--- config.mk ---
export PLATFORM = ihp-sg13g2
export DESIGN_NAME = emu_ctrl_clkgen
export DESIGN_NICKNAME = d
export VERILOG_FILES = /design/src/rtl/emu_ctrl_clkgen.sv
export SDC_FILE = /design/constraint.sdc
export NUM_CORES = 1
export LEC_CHECK = 0
export ABC_CLOCK_PERIOD_IN_PS = 5900
export BUFFER_PORTS_ARGS = -buffer_cell sg13g2_buf_2
export CAP_MARGIN = 5
export CORE_ASPECT_RATIO = 1.25
export CORE_MARGIN = 18
export CORE_UTILIZATION = 43
export CTS_CLUSTER_SIZE = 5
export DETAILED_ROUTE_END_ITERATION = 8
export GPL_ROUTABILITY_DRIVEN = 0
export GPL_TIMING_DRIVEN = 0
export PLACE_DENSITY = 0.57
export SETUP_SLACK_MARGIN = 0.02
export SYNTH_ARGS = -nofsm -noshare
export SYNTH_HDL_FRONTEND = slang
export SYNTH_SLANG_ARGS = --single-unit
--- constraint.sdc ---
create_clock -name emu_clk -period 5.9 [get_ports emu_clk]
set_clock_uncertainty 0.05 [all_clocks]
set_input_delay 0.885 -clock emu_clk [delete_from_list [all_inputs] [get_ports emu_clk]]
set_output_delay 0.885 -clock emu_clk [all_outputs]
set_load 0.05 [all_outputs]
--- src/rtl/emu_ctrl_clkgen.sv ---
`default_nettype none
// ============================================================================
// Module   : emu_ctrl_clkgen
// Purpose  : Emulation control and clocking core. It converts host run/stall
//            control and the current emulation time into a stall time-step
//            request. It also generates the trace-decimation strobe, a
//            registered default-oscillator value with its rising-edge pulse,
//            and a divided debug-hub tick. All outputs are enables
//            synchronous to emu_clk.
// Revision : 1.0 - initial release
// ============================================================================
module emu_ctrl_clkgen #(
   parameter int DT_WIDTH   = 32,
   parameter int TIME_WIDTH = 64,
   parameter int DEC_WIDTH  = 24,
   parameter int DBG_DIV    = 4
) (
   input  logic                  emu_clk,
   input  logic                  emu_rst_n,
   input  logic [1:0]            emu_ctrl_mode,
   input  logic [TIME_WIDTH-1:0] emu_ctrl_data,
   input  logic [TIME_WIDTH-1:0] emu_time,
   input  logic [DEC_WIDTH-1:0]  emu_dec_thr,
   input  logic                  clk_val_default_osc,
   output logic [DT_WIDTH-1:0]   dt_req_stall,
   output logic                  emu_dec_cmp,
   output logic                  clk_default_osc,
   output logic                  osc_rise,
   output logic                  dbg_hub_tick
);

   localparam logic [1:0] MODE_RUN      = 2'd0;
   localparam logic [1:0] MODE_STALL    = 2'd1;
   localparam logic [1:0] MODE_STALL_AT = 2'd2;
   localparam logic [1:0] MODE_RUN_FOR  = 2'd3;

   localparam logic [DT_WIDTH-1:0]   DT_MAX     = '1;
   // Saturation limit widened to time width for the comparison.
   localparam logic [TIME_WIDTH-1:0] DT_MAX_EXT = TIME_WIDTH'(DT_MAX);

   localparam int                    DBG_W    = $clog2(DBG_DIV);
   localparam logic [DBG_W-1:0]      DBG_LAST = DBG_W'(DBG_DIV - 1);
   localparam logic [DBG_W-1:0]      DBG_ONE  = DBG_W'(1);
   localparam logic [DEC_WIDTH-1:0]  DEC_ONE  = DEC_WIDTH'(1);

   logic [1:0]            prev_mode;
   logic [TIME_WIDTH-1:0] target;
   logic [DEC_WIDTH-1:0]  dec_cnt;
   logic [DBG_W-1:0]      dbg_cnt;

   logic                  entry;
   logic [TIME_WIDTH-1:0] entry_target;
   logic [TIME_WIDTH-1:0] goal;
   logic [TIME_WIDTH-1:0] diff;
   logic [DT_WIDTH-1:0]   dt_next;

   // Work out the time goal for this cycle and the saturated step to it.
   always_comb begin
      entry        = (emu_ctrl_mode == MODE_RUN_FOR) && (prev_mode != MODE_RUN_FOR);
      // Wraps modulo 2^TIME_WIDTH by construction.
      entry_target = emu_time + emu_ctrl_data;
      goal         = target;
      if (emu_ctrl_mode == MODE_STALL_AT) begin
         goal = emu_ctrl_data;
      end else if (entry) begin
         // The entry cycle must already use the new target, before it is latched.
         goal = entry_target;
      end
      diff    = goal - emu_time;
      dt_next = '0;
      case (emu_ctrl_mode)
         MODE_RUN:   dt_next = DT_MAX;
         MODE_STALL: dt_next = '0;
         default: begin
            if (emu_time >= goal) begin
               dt_next = '0;
            end else if (diff > DT_MAX_EXT) begin
               dt_next = DT_MAX;
            end else begin
               dt_next = diff[DT_WIDTH-1:0];
            end
         end
      endcase
   end

   // Register the mode history, the run-for target and the stall request.
   always_ff @(posedge emu_clk or negedge emu_rst_n) begin
      if (!emu_rst_n) begin
         prev_mode    <= 2'd0;
         target       <= '0;
         dt_req_stall <= '0;
      end else begin
         prev_mode    <= emu_ctrl_mode;
         dt_req_stall <= dt_next;
         if (entry) begin
            target <= entry_target;
         end
      end
   end

   // Decimation counter; it pulses once the count reaches the threshold.
   always_ff @(posedge emu_clk or negedge emu_rst_n) begin
      if (!emu_rst_n) begin
         dec_cnt     <= '0;
         emu_dec_cmp <= 1'b0;
      end else if (dec_cnt >= emu_dec_thr) begin
         dec_cnt     <= '0;
         emu_dec_cmp <= 1'b1;
      end else begin
         dec_cnt     <= dec_cnt + DEC_ONE;
         emu_dec_cmp <= 1'b0;
      end
   end

   // Register the oscillator value and flag its 0->1 transitions.
   always_ff @(posedge emu_clk or negedge emu_rst_n) begin
      if (!emu_rst_n) begin
         clk_default_osc <= 1'b0;
         osc_rise        <= 1'b0;
      end else begin
         clk_default_osc <= clk_val_default_osc;
         osc_rise        <= clk_val_default_osc & ~clk_default_osc;
      end
   end

   // Debug-hub divider; it ticks on the cycle the counter wraps to zero.
   always_ff @(posedge emu_clk or negedge emu_rst_n) begin
      if (!emu_rst_n) begin
         dbg_cnt      <= '0;
         dbg_hub_tick <= 1'b0;
      end else if (dbg_cnt == DBG_LAST) begin
         dbg_cnt      <= '0;
         dbg_hub_tick <= 1'b1;
      end else begin
         dbg_cnt      <= dbg_cnt + DBG_ONE;
         dbg_hub_tick <= 1'b0;
      end
   end

endmodule
`default_nettype wire

### Word-level counts from Yosys, hierarchy flattened

Cells that the tools add are included.

* flip-flop bits (word level): 128
* bits of input ports: 157
* output and inout bits: 36
* logic and storage cells: 34

* add/subtract/negate cells: 4
* $lt $le $gt $ge: 3
* eq/ne operators: 5
* mux-type cells: 9
* bitwise gates (word level): 2
* reductions and logical operators: 2

Operators by type and width (number)
* $mux W64: 2
* $add A64 B64 Y64: 1
* $ge A64 B64 Y1: 1
* $gt A64 B32 Y1 const B: 1
* $mux W32: 2
* $pmux W32 S2: 1
* $sub A64 B64 Y64: 1
* $add A24 B1 Y24 const B: 1
* $ge A24 B24 Y1: 1
* $mux W24: 1
* $eq A2 B2 Y1 const B: 3
* $add A2 B1 Y2 const B: 1
* $eq A2 B1 Y1 const B: 1
* $logic_not A2 Y1: 1
* $mux W1: 2
* $mux W2: 1
* $ne A2 B2 Y1 const B: 1
* $and A1 B1 Y1: 1
* $logic_and A1 B1 Y1: 1
* $not A1 Y1: 1

### Depth between registers and ports, before layout

Gate-level depths: netlist (run 1).

* depth in word-level cells: 9
* depth in mapped cells: 39
* depth with buffers taken out: 24

### Worst setup path after synthesis (run 1)

OpenSTA, ideal clock, no wires.

* kind: input to register
* start point: input port emu_ctrl_data[1]
* end point: register dt_req_stall[27]
* library setup time: 0.123 ns
* arrival: 4.560 ns
* required time: 5.727 ns
* path slack: 1.167 ns
* stages: 34
* path buffers: 11
* path through: buf_8 > a22oi_1 > buf_4 > o21ai_1 > buf_4 > a21o_2 > buf_8 > a221oi_1 > or4_1 > buf_4 > buf_8 > a221oi_1 > or4_1 > o21ai_1 > a21oi_1 > a221oi_1 > and3_1 > o21ai_1 > a221oi_1 > o21ai_1 > buf_4 > a21o_2 > buf_8 > a221oi_1 > buf_2 > nor2_1 > o21ai_1 > a221oi_1 > mux2_1 > nor4_2 > buf_8 > buf_8 > nor2b_2 > a21oi_2

* longest elaborated chain between the ends: 8
* elaborated cells on any way between the ends: 9
* classes of those cells: add/sub: 2; order compare: 2; mux: 5

RTL lines
* start, declared: RTL line 21 `input logic [TIME_WIDTH-1:0] emu_ctrl_data,`
* $add A64 B64 Y64: RTL line 61 `entry_target = emu_time + emu_ctrl_data;`
* $mux W64: RTL line 65 `end else if (entry) begin`
* $mux W64 *: RTL line 63 `if (emu_ctrl_mode == MODE_STALL_AT) begin`
* $sub A64 B64 Y64: RTL line 69 `diff = goal - emu_time;`
* $gt A64 B32 Y1: RTL line 77 `end else if (diff > DT_MAX_EXT) begin`
* $mux W32: RTL line 77
* $mux W32 *: RTL line 75 `if (emu_time >= goal) begin`
* $pmux W32 S2 *: RTL line 71 `case (emu_ctrl_mode)`
* named net dt_next[27]: RTL line 55 `logic [DT_WIDTH-1:0] dt_next;`
* end signal, assigned: RTL line 94 `dt_req_stall <= dt_next;`
* end, declared: RTL line 25 `output logic [DT_WIDTH-1:0] dt_req_stall,`

The timed path passes the listed nets; every way through them passes the cells marked *.

### Worst setup path in the final report (run 1)

* start point: input port emu_time[1]
* end point: register dt_req_stall[14]

* longest elaborated chain between the ends: 8
* elaborated cells on any way between the ends: 9
* classes of those cells: add/sub: 2; order compare: 2; mux: 5

RTL lines
* start, declared: RTL line 22 `input logic [TIME_WIDTH-1:0] emu_time,`
* $add A64 B64 Y64: RTL line 61
* $mux W64: RTL line 65
* $mux W64: RTL line 63
* $sub A64 B64 Y64: RTL line 69
* $gt A64 B32 Y1: RTL line 77
* $mux W32: RTL line 77
* $mux W32 *: RTL line 75
* $pmux W32 S2 *: RTL line 71
* named net dt_next[14]: RTL line 55

Marks and branches as above.

==> results of run 1 <==
==> what timing repair did <==
item | in CTS | in global routing
resized for setup | 171 | 74
endpoints found under the setup margin | 91 | 32
pin swaps | 17 | 46
setup buffers | 14 | 30
==> synth_stat cells (4+ instances only) <==
library cell	instances	area, um2
nand2_2	5	54.43
buf_4	71	1031
o21ai_1	372	3375
nor2_2	5	54.43
buf_8	28	660.4
nand2_1	337	2446
or3_1	29	368.3
buf_2	147	1334
dfrbpq_1	128	6271
and4_1	26	377.4
or4_1	16	232.2
nor2_1	310	2250
a21o_1	111	1410
a221oi_1	119	1727
nor4_1	47	511.7
nand3b_1	26	330.2
a22oi_1	119	1291
nor4_2	8	174.2
xnor2_1	153	2221
and2_1	121	1098
and3_1	49	622.3
nor3_1	125	1134
xor2_1	83	1205
buf_16	4	181.4
nand4_1	67	729.4
nor2b_1	44	399.2
mux2_1	42	762.0
inv_1	169	919.9
nor3_2	4	65.32
a21oi_2	45	653.2
buf_1	246	1785
a21oi_1	276	2504
nand3_1	141	1279
or2_1	60	544.3
nand2b_1	77	698.5
==> worst max-delay path: cells and delay by family <==
kind                   cells  cell delay (ns)
AND/OR/NAND/NOR            9             1.15
XOR/XNOR                   1             0.11
AO/OA/AOI/OAI             12             1.63
buffers and inverters     18             2.09
==> power groups by stage <==
stage / sequential (mW) / combinational [mW] / clock (mW)
floorplan: 1.46 / 1.32 / 0
global placement: 1.42 / 1.87 / 0
detailed placement: 1.41 / 1.92 / 0
CTS: 1.41 / 1.98 / 1.66
global route: 1.42 / 2.23 / 1.72
finish: 1.41 / 2.07 / 1.67
==> registers in the layout, indices dropped and copies added (netlist names) <==
signal / count
dec_cnt: 24
dbg_hub_tick: 1
dbg_cnt: 2
prev_mode: 2
osc_rise: 1
dt_req_stall: 32
target: 64
emu_dec_cmp: 1
clk_default_osc: 1
==> worst max-delay path by stage <==
stage                          start                to  depth (start not counted)
finish                   emu_time[1]  dt_req_stall[14]                         40
global route             emu_time[6]  dt_req_stall[27]                         38
CTS                 emu_ctrl_mode[0]  dt_req_stall[28]                         37
detailed placement  emu_ctrl_mode[0]  dt_req_stall[22]                         45
global placement    emu_ctrl_mode[0]  dt_req_stall[23]                         37
floorplan           emu_ctrl_data[1]  dt_req_stall[27]                         34
==> metrics by stage <==
stage                     setup TNS, ns  area [um2]  instances    util
after floorplan                       0       40780       3616       -
after global placement           -23.90       41530       3699  0.4439
after detailed placement        -192.14       43140       3921  0.4611
after CTS                             0       46330       3982  0.4952
after global routing          -0.004557       47040       4010  0.5027
final                                 0       47040       4010  0.5027
==> cell type report <==
class                           count  area [um2]
Fill cell                        5953       46530
Multi-Input combinational cell   2822       28750
Sequential cell                   128        6271
Buffer                            492        5291
Timing Repair Buffer              349        3576
Clock buffer                       49        2223
Inverter                          170       927.2
==> kinds of logic (layout without fill, tap and decap cells) <==
family	count (synthesis)	count (layout)
and+or+nand+nor	1500	1500
muxes	42	42
buffers and inverters	666	1060
AOI/OAI and AO/OA	1044	1044
xor gates and xnor gates	236	236
DFF	128	128
==> routing by layer <==
layer,GRT usage,up-vias
Metal1,-,13340
Metal2,0.3741,13500
Metal3,0.2441,1688
Metal4,0.01676,81
Metal5,0.0003442,-
==> flow_summary.toml, run 1 <==
[run_status]
status = "complete, but fails checks"
violations = "max-fanout violations"

[placement]
post-dp-hpwl_mm = 118.5
dp_slack_ns = -3.301
numPortBuffers = 83

[clocking]
htree_levels = 5
numCtsBuffers = 49
cts_tree = "built"
cts.reportedPaths.clkPinSlew_ns = 0.02
clk_latency_ns = 0.32
cts_hold_buf = 0
cts_sinks = 128
root_buffer = "buf_16"
cts_buffer_depth = 3

[global_routing]
antenna_found_initial = 0
grt_usage = 0.1549
grt_pass1_wl_mm = 205.6
grt_max_degree = 17
globalRouteOverflowTotal = 0
first_global_vias = 26540

[logic_synthesis]
synth_xor_area_frac = 0.08401
netlist_instances = 3616
synthesis.nets = 3773
syn_area_mm2 = 0.04078
synth_compound_area_frac = 0.2695
synth_flop_cell = "dfrbpq_1"
synth-simple-area-share = 0.3288
synth_comb_area_leader = "simple AND/OR/NAND/NOR gates"
yosysWarningCount = 1
syn_avg_cell_area_um2 = 11.28
ys_seq_elements = 128
ys_types = 40
synthMuxAreaShare = 0.01869
yosysSeqAreaShare = 0.1538

[critical_path]
rr_worst_depth = 40
timing.rr.end = "dt_req_stall[14]"
critical_path_required_ns = 6.05
worstPathArrival_ns = 5.86
slowest_delay_ns = 0.24
slowest_stage = "a221oi_1"
cp_max_fo = 8
r2r_start = "prev_mode[1]"
r2r_slack_ns = 0.57
cpMostUsedCell = "buf_2"
setup.worst_path.end_class = "flop"
critPathLaunchType = "primary input"
path_class = "primary input to flop"

[hold_path]
hold_end = "osc_rise"
whs_path_depth = 1
holdCritStartpoint = "clk_default_osc"
hp-class = "flop to flop"

[drt]
routed_wl_mm = 144.5
maxUsedRoutingLayer = "Metal5"
drtIter0Drc = 2763
via_per_inst = 7.135
wl_metal3_mm = 63.60
antenna_left = 0
wl_per_cell_um = 36.02
drcViolationCount = 0
first_pass_iters = 5
wirelength_metal2_mm = 64.54
wl_metal4_mm = 15.62
vias = 28610

[die]
placeableCoreArea_mm2 = 0.09357
die_x_um = 311.4
tap_cells = 0
fp.dieH_um = 380.3
pin_count = 193
rows = 90
die_area_mm2 = 0.1184
initial_core_util = 0.4358

[pwr]
intPower_mw = 3.368
p_leak_nw = 3136
pwr-share-seq = 0.274
comb_power_share = 0.403
max-vdd-ir-drop_v = 0.006015
net-switching-power_mw = 1.770
p_clk_frac = 0.324
power.density_mw_per_mm2 = 109.3
switching_share = 0.3443
total_power_mw = 5.142

[timing]
period_minus_slack_ns = 5.710
worst_pin_slew_ns = 0.6728
maxSlewViolCount = 0
min_period_over_period = 0.9678
setup_slack_ns = 0.1900
maxSlewHeadroom = 0.7317
setup_viol = 0
fin_hold_ws_ns = 0.1945
max_freq_ghz = 0.1751
drv_fanout = 1
hold_viol_final = 0

[cells_and_area]
syn_to_final_growth_pct = 15.35
layout_commonest_cell = "buf_1"
fin_nets = 4169
diodes = 0
drive_gt1_frac = 0.1426
final_cell_mix = "413 x buf_1, 372 x o21ai_1, 335 x nand2_1"

[job]
maxCapViolations = 0
Power figures use the tool's default switching activity.
==> run 2: changes to the inputs <==
- ABC_AREA: not set -> 1
- PLACE_DENSITY: 0.57 -> 0.6
==> flow_summary.toml, run 2 <==
[run_status]
status = "complete, but fails checks"
violations = "max-fanout violations"

[timing]
min_period_over_period = 0.9236
maxSlewViolCount = 0
fin_hold_ws_ns = 0.1999
hold_viol_final = 0
maxSlewHeadroom = 0.8659
final.setup.tns_ns = 0
rsz0062_at_grt = "false"
max_freq_ghz = 0.1835
setup_viol = 0
drv_fanout = 1
period_minus_slack_ns = 5.449
worst_pin_slew_ns = 0.3362

[die]
initial_core_util = 0.4378
pin_count = 193
placeableCoreArea_mm2 = 0.05665
rows = 70
tap_cells = 0
fp.dieH_um = 304.5
die_x_um = 250.8
die_area_mm2 = 0.07636

[hold_path]
hp-class = "flop to flop"
holdCritStartpoint = "clk_default_osc"

[critical_path]
critical_path_required_ns = 6.09
setup.worst_path.end_class = "flop"
slowest_delay_ns = 0.20
worstPathArrival_ns = 5.64
critPathLaunchType = "primary input"
cpMostUsedCell = "buf_2"
slowest_stage = "and3_2"
r2r_start = "prev_mode[1]"
path_class = "primary input to flop"
crit_start = "emu_ctrl_mode[1]"
cp_max_fo = 8

[clocking]
cts_tree = "built"
root_buffer = "buf_8"
htree_levels = 5
numCtsBuffers = 49
clk_latency_ns = 0.37
cts_sinks = 128
cts_hold_buf = 0
cts.reportedPaths.clkPinSlew_ns = 0.02
cts_buffer_depth = 3

[logic_synthesis]
synth_compound_area_frac = 0.08039
synth_top_area_cell = "dfrbpq_1"
synth_comb_area_leader = "simple AND/OR/NAND/NOR gates"
ys_types = 39
yosysWarningCount = 1
syn_area_mm2 = 0.02480
synth_xor_area_frac = 0.06615
synth-simple-area-share = 0.4755
synthesis.nets = 2319
netlist_instances = 2162
synth_flop_cell = "dfrbpq_1"
synthDominantCellAreaShare = 0.2529
synth.most_common_cell = "nand2_1"
syn_avg_cell_area_um2 = 11.47
ys_seq_elements = 128
synth_commonest_cells = "444 x nand2_1, 289 x nand2_2, 265 x inv_1"
yosysSeqAreaShare = 0.2529
synth_area_leaders = "dfrbpq_1 25%, nand2_1 13%, nand2_2 13%, nor2_1 7.5%, nand3_1 6.5%"
synthMuxAreaShare = 0.001537

[cells_and_area]
fin_nets = 2644
largest_reg_flops = 64
final_cell_mix = "432 x nand2_1, 301 x nand2_2, 264 x inv_1"
layout_commonest_cell = "nand2_1"
syn_to_final_growth_pct = 16.43
top_regs = "target (64), dt_req_stall (32), dec_cnt (24)"
diodes = 0
regMostFlops = "target"
fin_area_mm2 = 0.02887
drive_gt1_frac = 0.2728

[global_routing]
grt_pass1_wl_mm = 84.42
grt_max_degree = 17
globalRouteOverflowTotal = 0
first_global_vias = 13880
grt_usage = 0.09257
antenna_found_initial = 0

[pwr]
power.density_mw_per_mm2 = 127.6
p_leak_nw = 1895
max-vdd-ir-drop_v = 0.009233

[placement]
numPortBuffers = 183
placed_cell_area_mm2 = 0.02695
post-dp-hpwl_mm = 45.68

[drt]
via_per_inst = 5.499
antenna_left = 0
first_pass_iters = 5
routed_wl_mm = 54.00
drtIter0Drc = 543
vias = 13670
wl_per_cell_um = 21.73
drcViolationCount = 0

[job]
maxCapViolations = 0
run 2: report_power, final:
part / switching, mW / internal [mW]
Clock: 0.343 / 0.803
Combinational: 0.674 / 0.475
Sequential: 0.0349 / 1.35
run 2: cells by family after synthesis:
logic type	after synthesis
and+or+nand+nor	1367
buffers and inverters	344
AOI/OAI and AO/OA	208
DFF	128
xor gates and xnor gates	113
muxes	2
run 2: cell type report:
type / count / area (um2)
flip-flops and latches: 128 / 6271
clock buffers: 49 / 1504
plain buffers: 62 / 1493
repair buffers: 274 / 2448
fillers: 3558 / 27770
inverters: 282 / 1582
multi-input cells: 1690 / 15570
run 2: path summary, 6_finish.rpt:
| path | to | slack, ns | cells past startpoint |
|---|---|---|---|
| max | dt_req_stall[18] | 0.45 | 45 |
| min | osc_rise | 0.20 | 1 |
| max reg2reg | dt_req_stall[18] | 0.93 | 45 |
| min reg2reg | osc_rise | 0.20 | 1 |
| max in group asynchronous | prev_mode[1] | 4.16 | 5 |
| min in group asynchronous | target[6] | 1.05 | 3 |
run 2: worst max-delay path, delay by kind of cell:
family | cells | cell delay, ns
compound gates | 4 | 0.33
buf+inv | 31 | 3.54
simple gates | 10 | 0.87
run 2: stage by stage:
| step | instances | setup slack (ns) | power, mW | util |
|---|---|---|---|---|
| 2_1_floorplan | 2162 | 0.9757 | 2.252 | - |
| 3_3_place_gp | 2345 | 0.2154 | 2.488 | 0.4671 |
| 3_5_place_dp | 2413 | -1.079 | 2.516 | 0.4758 |
| 4_1_cts | 2462 | 0.04951 | 3.679 | 0.5027 |
| 5_1_grt | 2485 | 0.003801 | 3.888 | 0.5097 |
| 6_report | 2485 | 0.4507 | 3.685 | 0.5097 |
run 2: repair_timing:
action                                  in CTS  in global routing
pin swaps                                    0                 31
cloned                                       0                  0
endpoints found under the setup margin      32                 32
hold endpoints to repair                     0                  0
gates resized for setup                     11                 52
setup buffers                                0                 23
run 2: metal layers:
metal / up-vias / track usage / wire length [um]
Metal5: - / 0 / 0
Metal3: 220 / 0.1481 / 23310
Metal1: 7433 / - / -
Metal4: 0 / 0.004069 / 1907
Metal2: 6012 / 0.2251 / 28780
==> run 3: changes to the inputs <==
- PLACE_DENSITY: 0.6 -> not set
==> flow_summary.toml, run 3 (synthesized netlist as in run 2, its figures left out) <==
[run_status]
status = "complete, but fails checks"
violations = "max-fanout violations"

[drt]
vias = 13600
drtIter0Drc = 519
antenna_left = 0
routed_wl_mm = 53.45
via_per_inst = 5.485
wl_per_cell_um = 21.55
drcViolationCount = 0
first_pass_iters = 5

[clocking]
root_buffer = "buf_8"
cts_buffer_depth = 3
cts_hold_buf = 0
cts_sinks = 128
cts.reportedPaths.clkPinSlew_ns = 0.03
htree_levels = 5
cts_tree = "built"
clk_latency_ns = 0.37
numCtsBuffers = 49

[global_routing]
grt_usage = 0.09133
grt_pass1_wl_mm = 83.43
globalRouteOverflowTotal = 0
grt_max_degree = 17
antenna_found_initial = 0
first_global_vias = 13740

[pwr]
power.density_mw_per_mm2 = 127.8
max-vdd-ir-drop_v = 0.004748
p_leak_nw = 1903

[timing]
hold_viol_final = 0
drv_fanout = 1
maxSlewViolCount = 0
max_freq_ghz = 0.1835
worst_pin_slew_ns = 0.3164
rsz0062_at_grt = "true"
maxSlewHeadroom = 0.8738
setup_viol = 0
fin_hold_ws_ns = 0.1943
min_period_over_period = 0.9238
period_minus_slack_ns = 5.450

[placement]
numPortBuffers = 183
post-dp-hpwl_mm = 45.16

[cells_and_area]
layout_commonest_cell = "nand2_1"
top_regs = "target (64), dt_req_stall (32), dec_cnt (24)"
regArea_mm2 = 0.006271
multi_input_area_mm2 = 0.01553
largest_reg_flops = 64
syn_to_final_growth_pct = 15.98
final_cell_mix = "439 x nand2_1, 294 x nand2_2, 265 x inv_1"
post-route-util = 0.5077
n_fill_cell = 3533
regMostFlops = "target"
fin_nets = 2639
diodes = 0
drive_gt1_frac = 0.2685

[job]
maxCapViolations = 0

[critical_path]
slowest_delay_ns = 0.14
path_class = "primary input to flop"
critical_path_required_ns = 6.09
slowest_stage = "nand3_1"
setup.worst_path.end_class = "flop"
cp_max_fo = 8
critPathLaunchType = "primary input"
worstPathArrival_ns = 5.64
cpMostUsedCell = "nand2_2"

[die]
die_area_mm2 = 0.07636
fp.dieH_um = 304.5
initial_core_util = 0.4378
tap_cells = 0
placeableCoreArea_mm2 = 0.05665
pin_count = 193
rows = 70
die_x_um = 250.8

[hold_path]
hp-class = "flop to flop"
==> run 3: cell types whose count changed in the layout (fill, tap and decap cells not counted), sizes merged <==
| cell | before | now |
|---|---|---|
| buf | 384 | 379 |
==> run 3: worst paths after layout <==
kind                                  start          endpoint  slack (ns)  cells past startpoint
min                         clk_default_osc          osc_rise        0.19                      1
min in group asynchronous         emu_rst_n       dec_cnt[15]        1.04                      3
max in group asynchronous         emu_rst_n         target[1]        4.06                      5
max                        emu_ctrl_mode[1]  dt_req_stall[23]        0.45                     70
min reg2reg                 clk_default_osc          osc_rise        0.19                      1
max reg2reg                    prev_mode[1]  dt_req_stall[23]        0.89                     67
==> run 3: final cells by class <==
| type | instances | share of cell area |
|---|---|---|
| Sequential cell | 128 | 0.2180 |
| Multi-Input combinational cell | 1690 | 0.5400 |
| Clock buffer | 49 | 0.05230 |
| Inverter | 282 | 0.05495 |
| Timing Repair Buffer | 269 | 0.08315 |
| Buffer | 62 | 0.05161 |
==> run 3: through the flow <==
| step | cells | setup slack (ns) | TNS (ns) | power (mW) | instance area (um2) |
|---|---|---|---|---|---|
| floorplan | 2162 | 0.9757 | 0 | 2.252 | 24800 |
| global placement | 2345 | 0.2256 | 0 | 2.480 | 26460 |
| detailed placement | 2410 | -1.116 | -33.02 | 2.514 | 26930 |
| CTS | 2459 | 0.06331 | 0 | 3.672 | 28450 |
| global route | 2480 | -0.04894 | -0.5574 | 3.872 | 28760 |
| finish | 2480 | 0.4496 | 0 | 3.675 | 28760 |
==> run 3: power by group <==
part / internal (mW) / switching, mW / total [mW]
Sequential: 1.35 / 0.0370 / 1.39
Clock: 0.803 / 0.340 / 1.14
Combinational: 0.471 / 0.669 / 1.14
==> run 3: repair_timing <==
action                     in CTS  in global routing
gates resized for setup        11                 37
setup endpoints to repair      32                 32
setup buffers                   0                 21
pin swaps                       0                 18
==> run 3: worst max-delay path, delay by kind of cell <==
family / cells / cell delay (ns)
buf+inv: 10 / 0.91
compound gates: 2 / 0.18
xor+xnor: 1 / 0.11
simple gates: 57 / 3.57
==> run 3: routing by layer <==
metal | global-route usage | share of wire | up-vias | wire length [um]
Metal1 | - | - | 7429 | -
Metal2 | 0.2216 | 0.54 | 5948 | 28860
Metal3 | 0.1477 | 0.44 | 227 | 23320
Metal5 | 0 | 0 | - | 0
Metal4 | 0.002509 | 0.024 | 0 | 1275
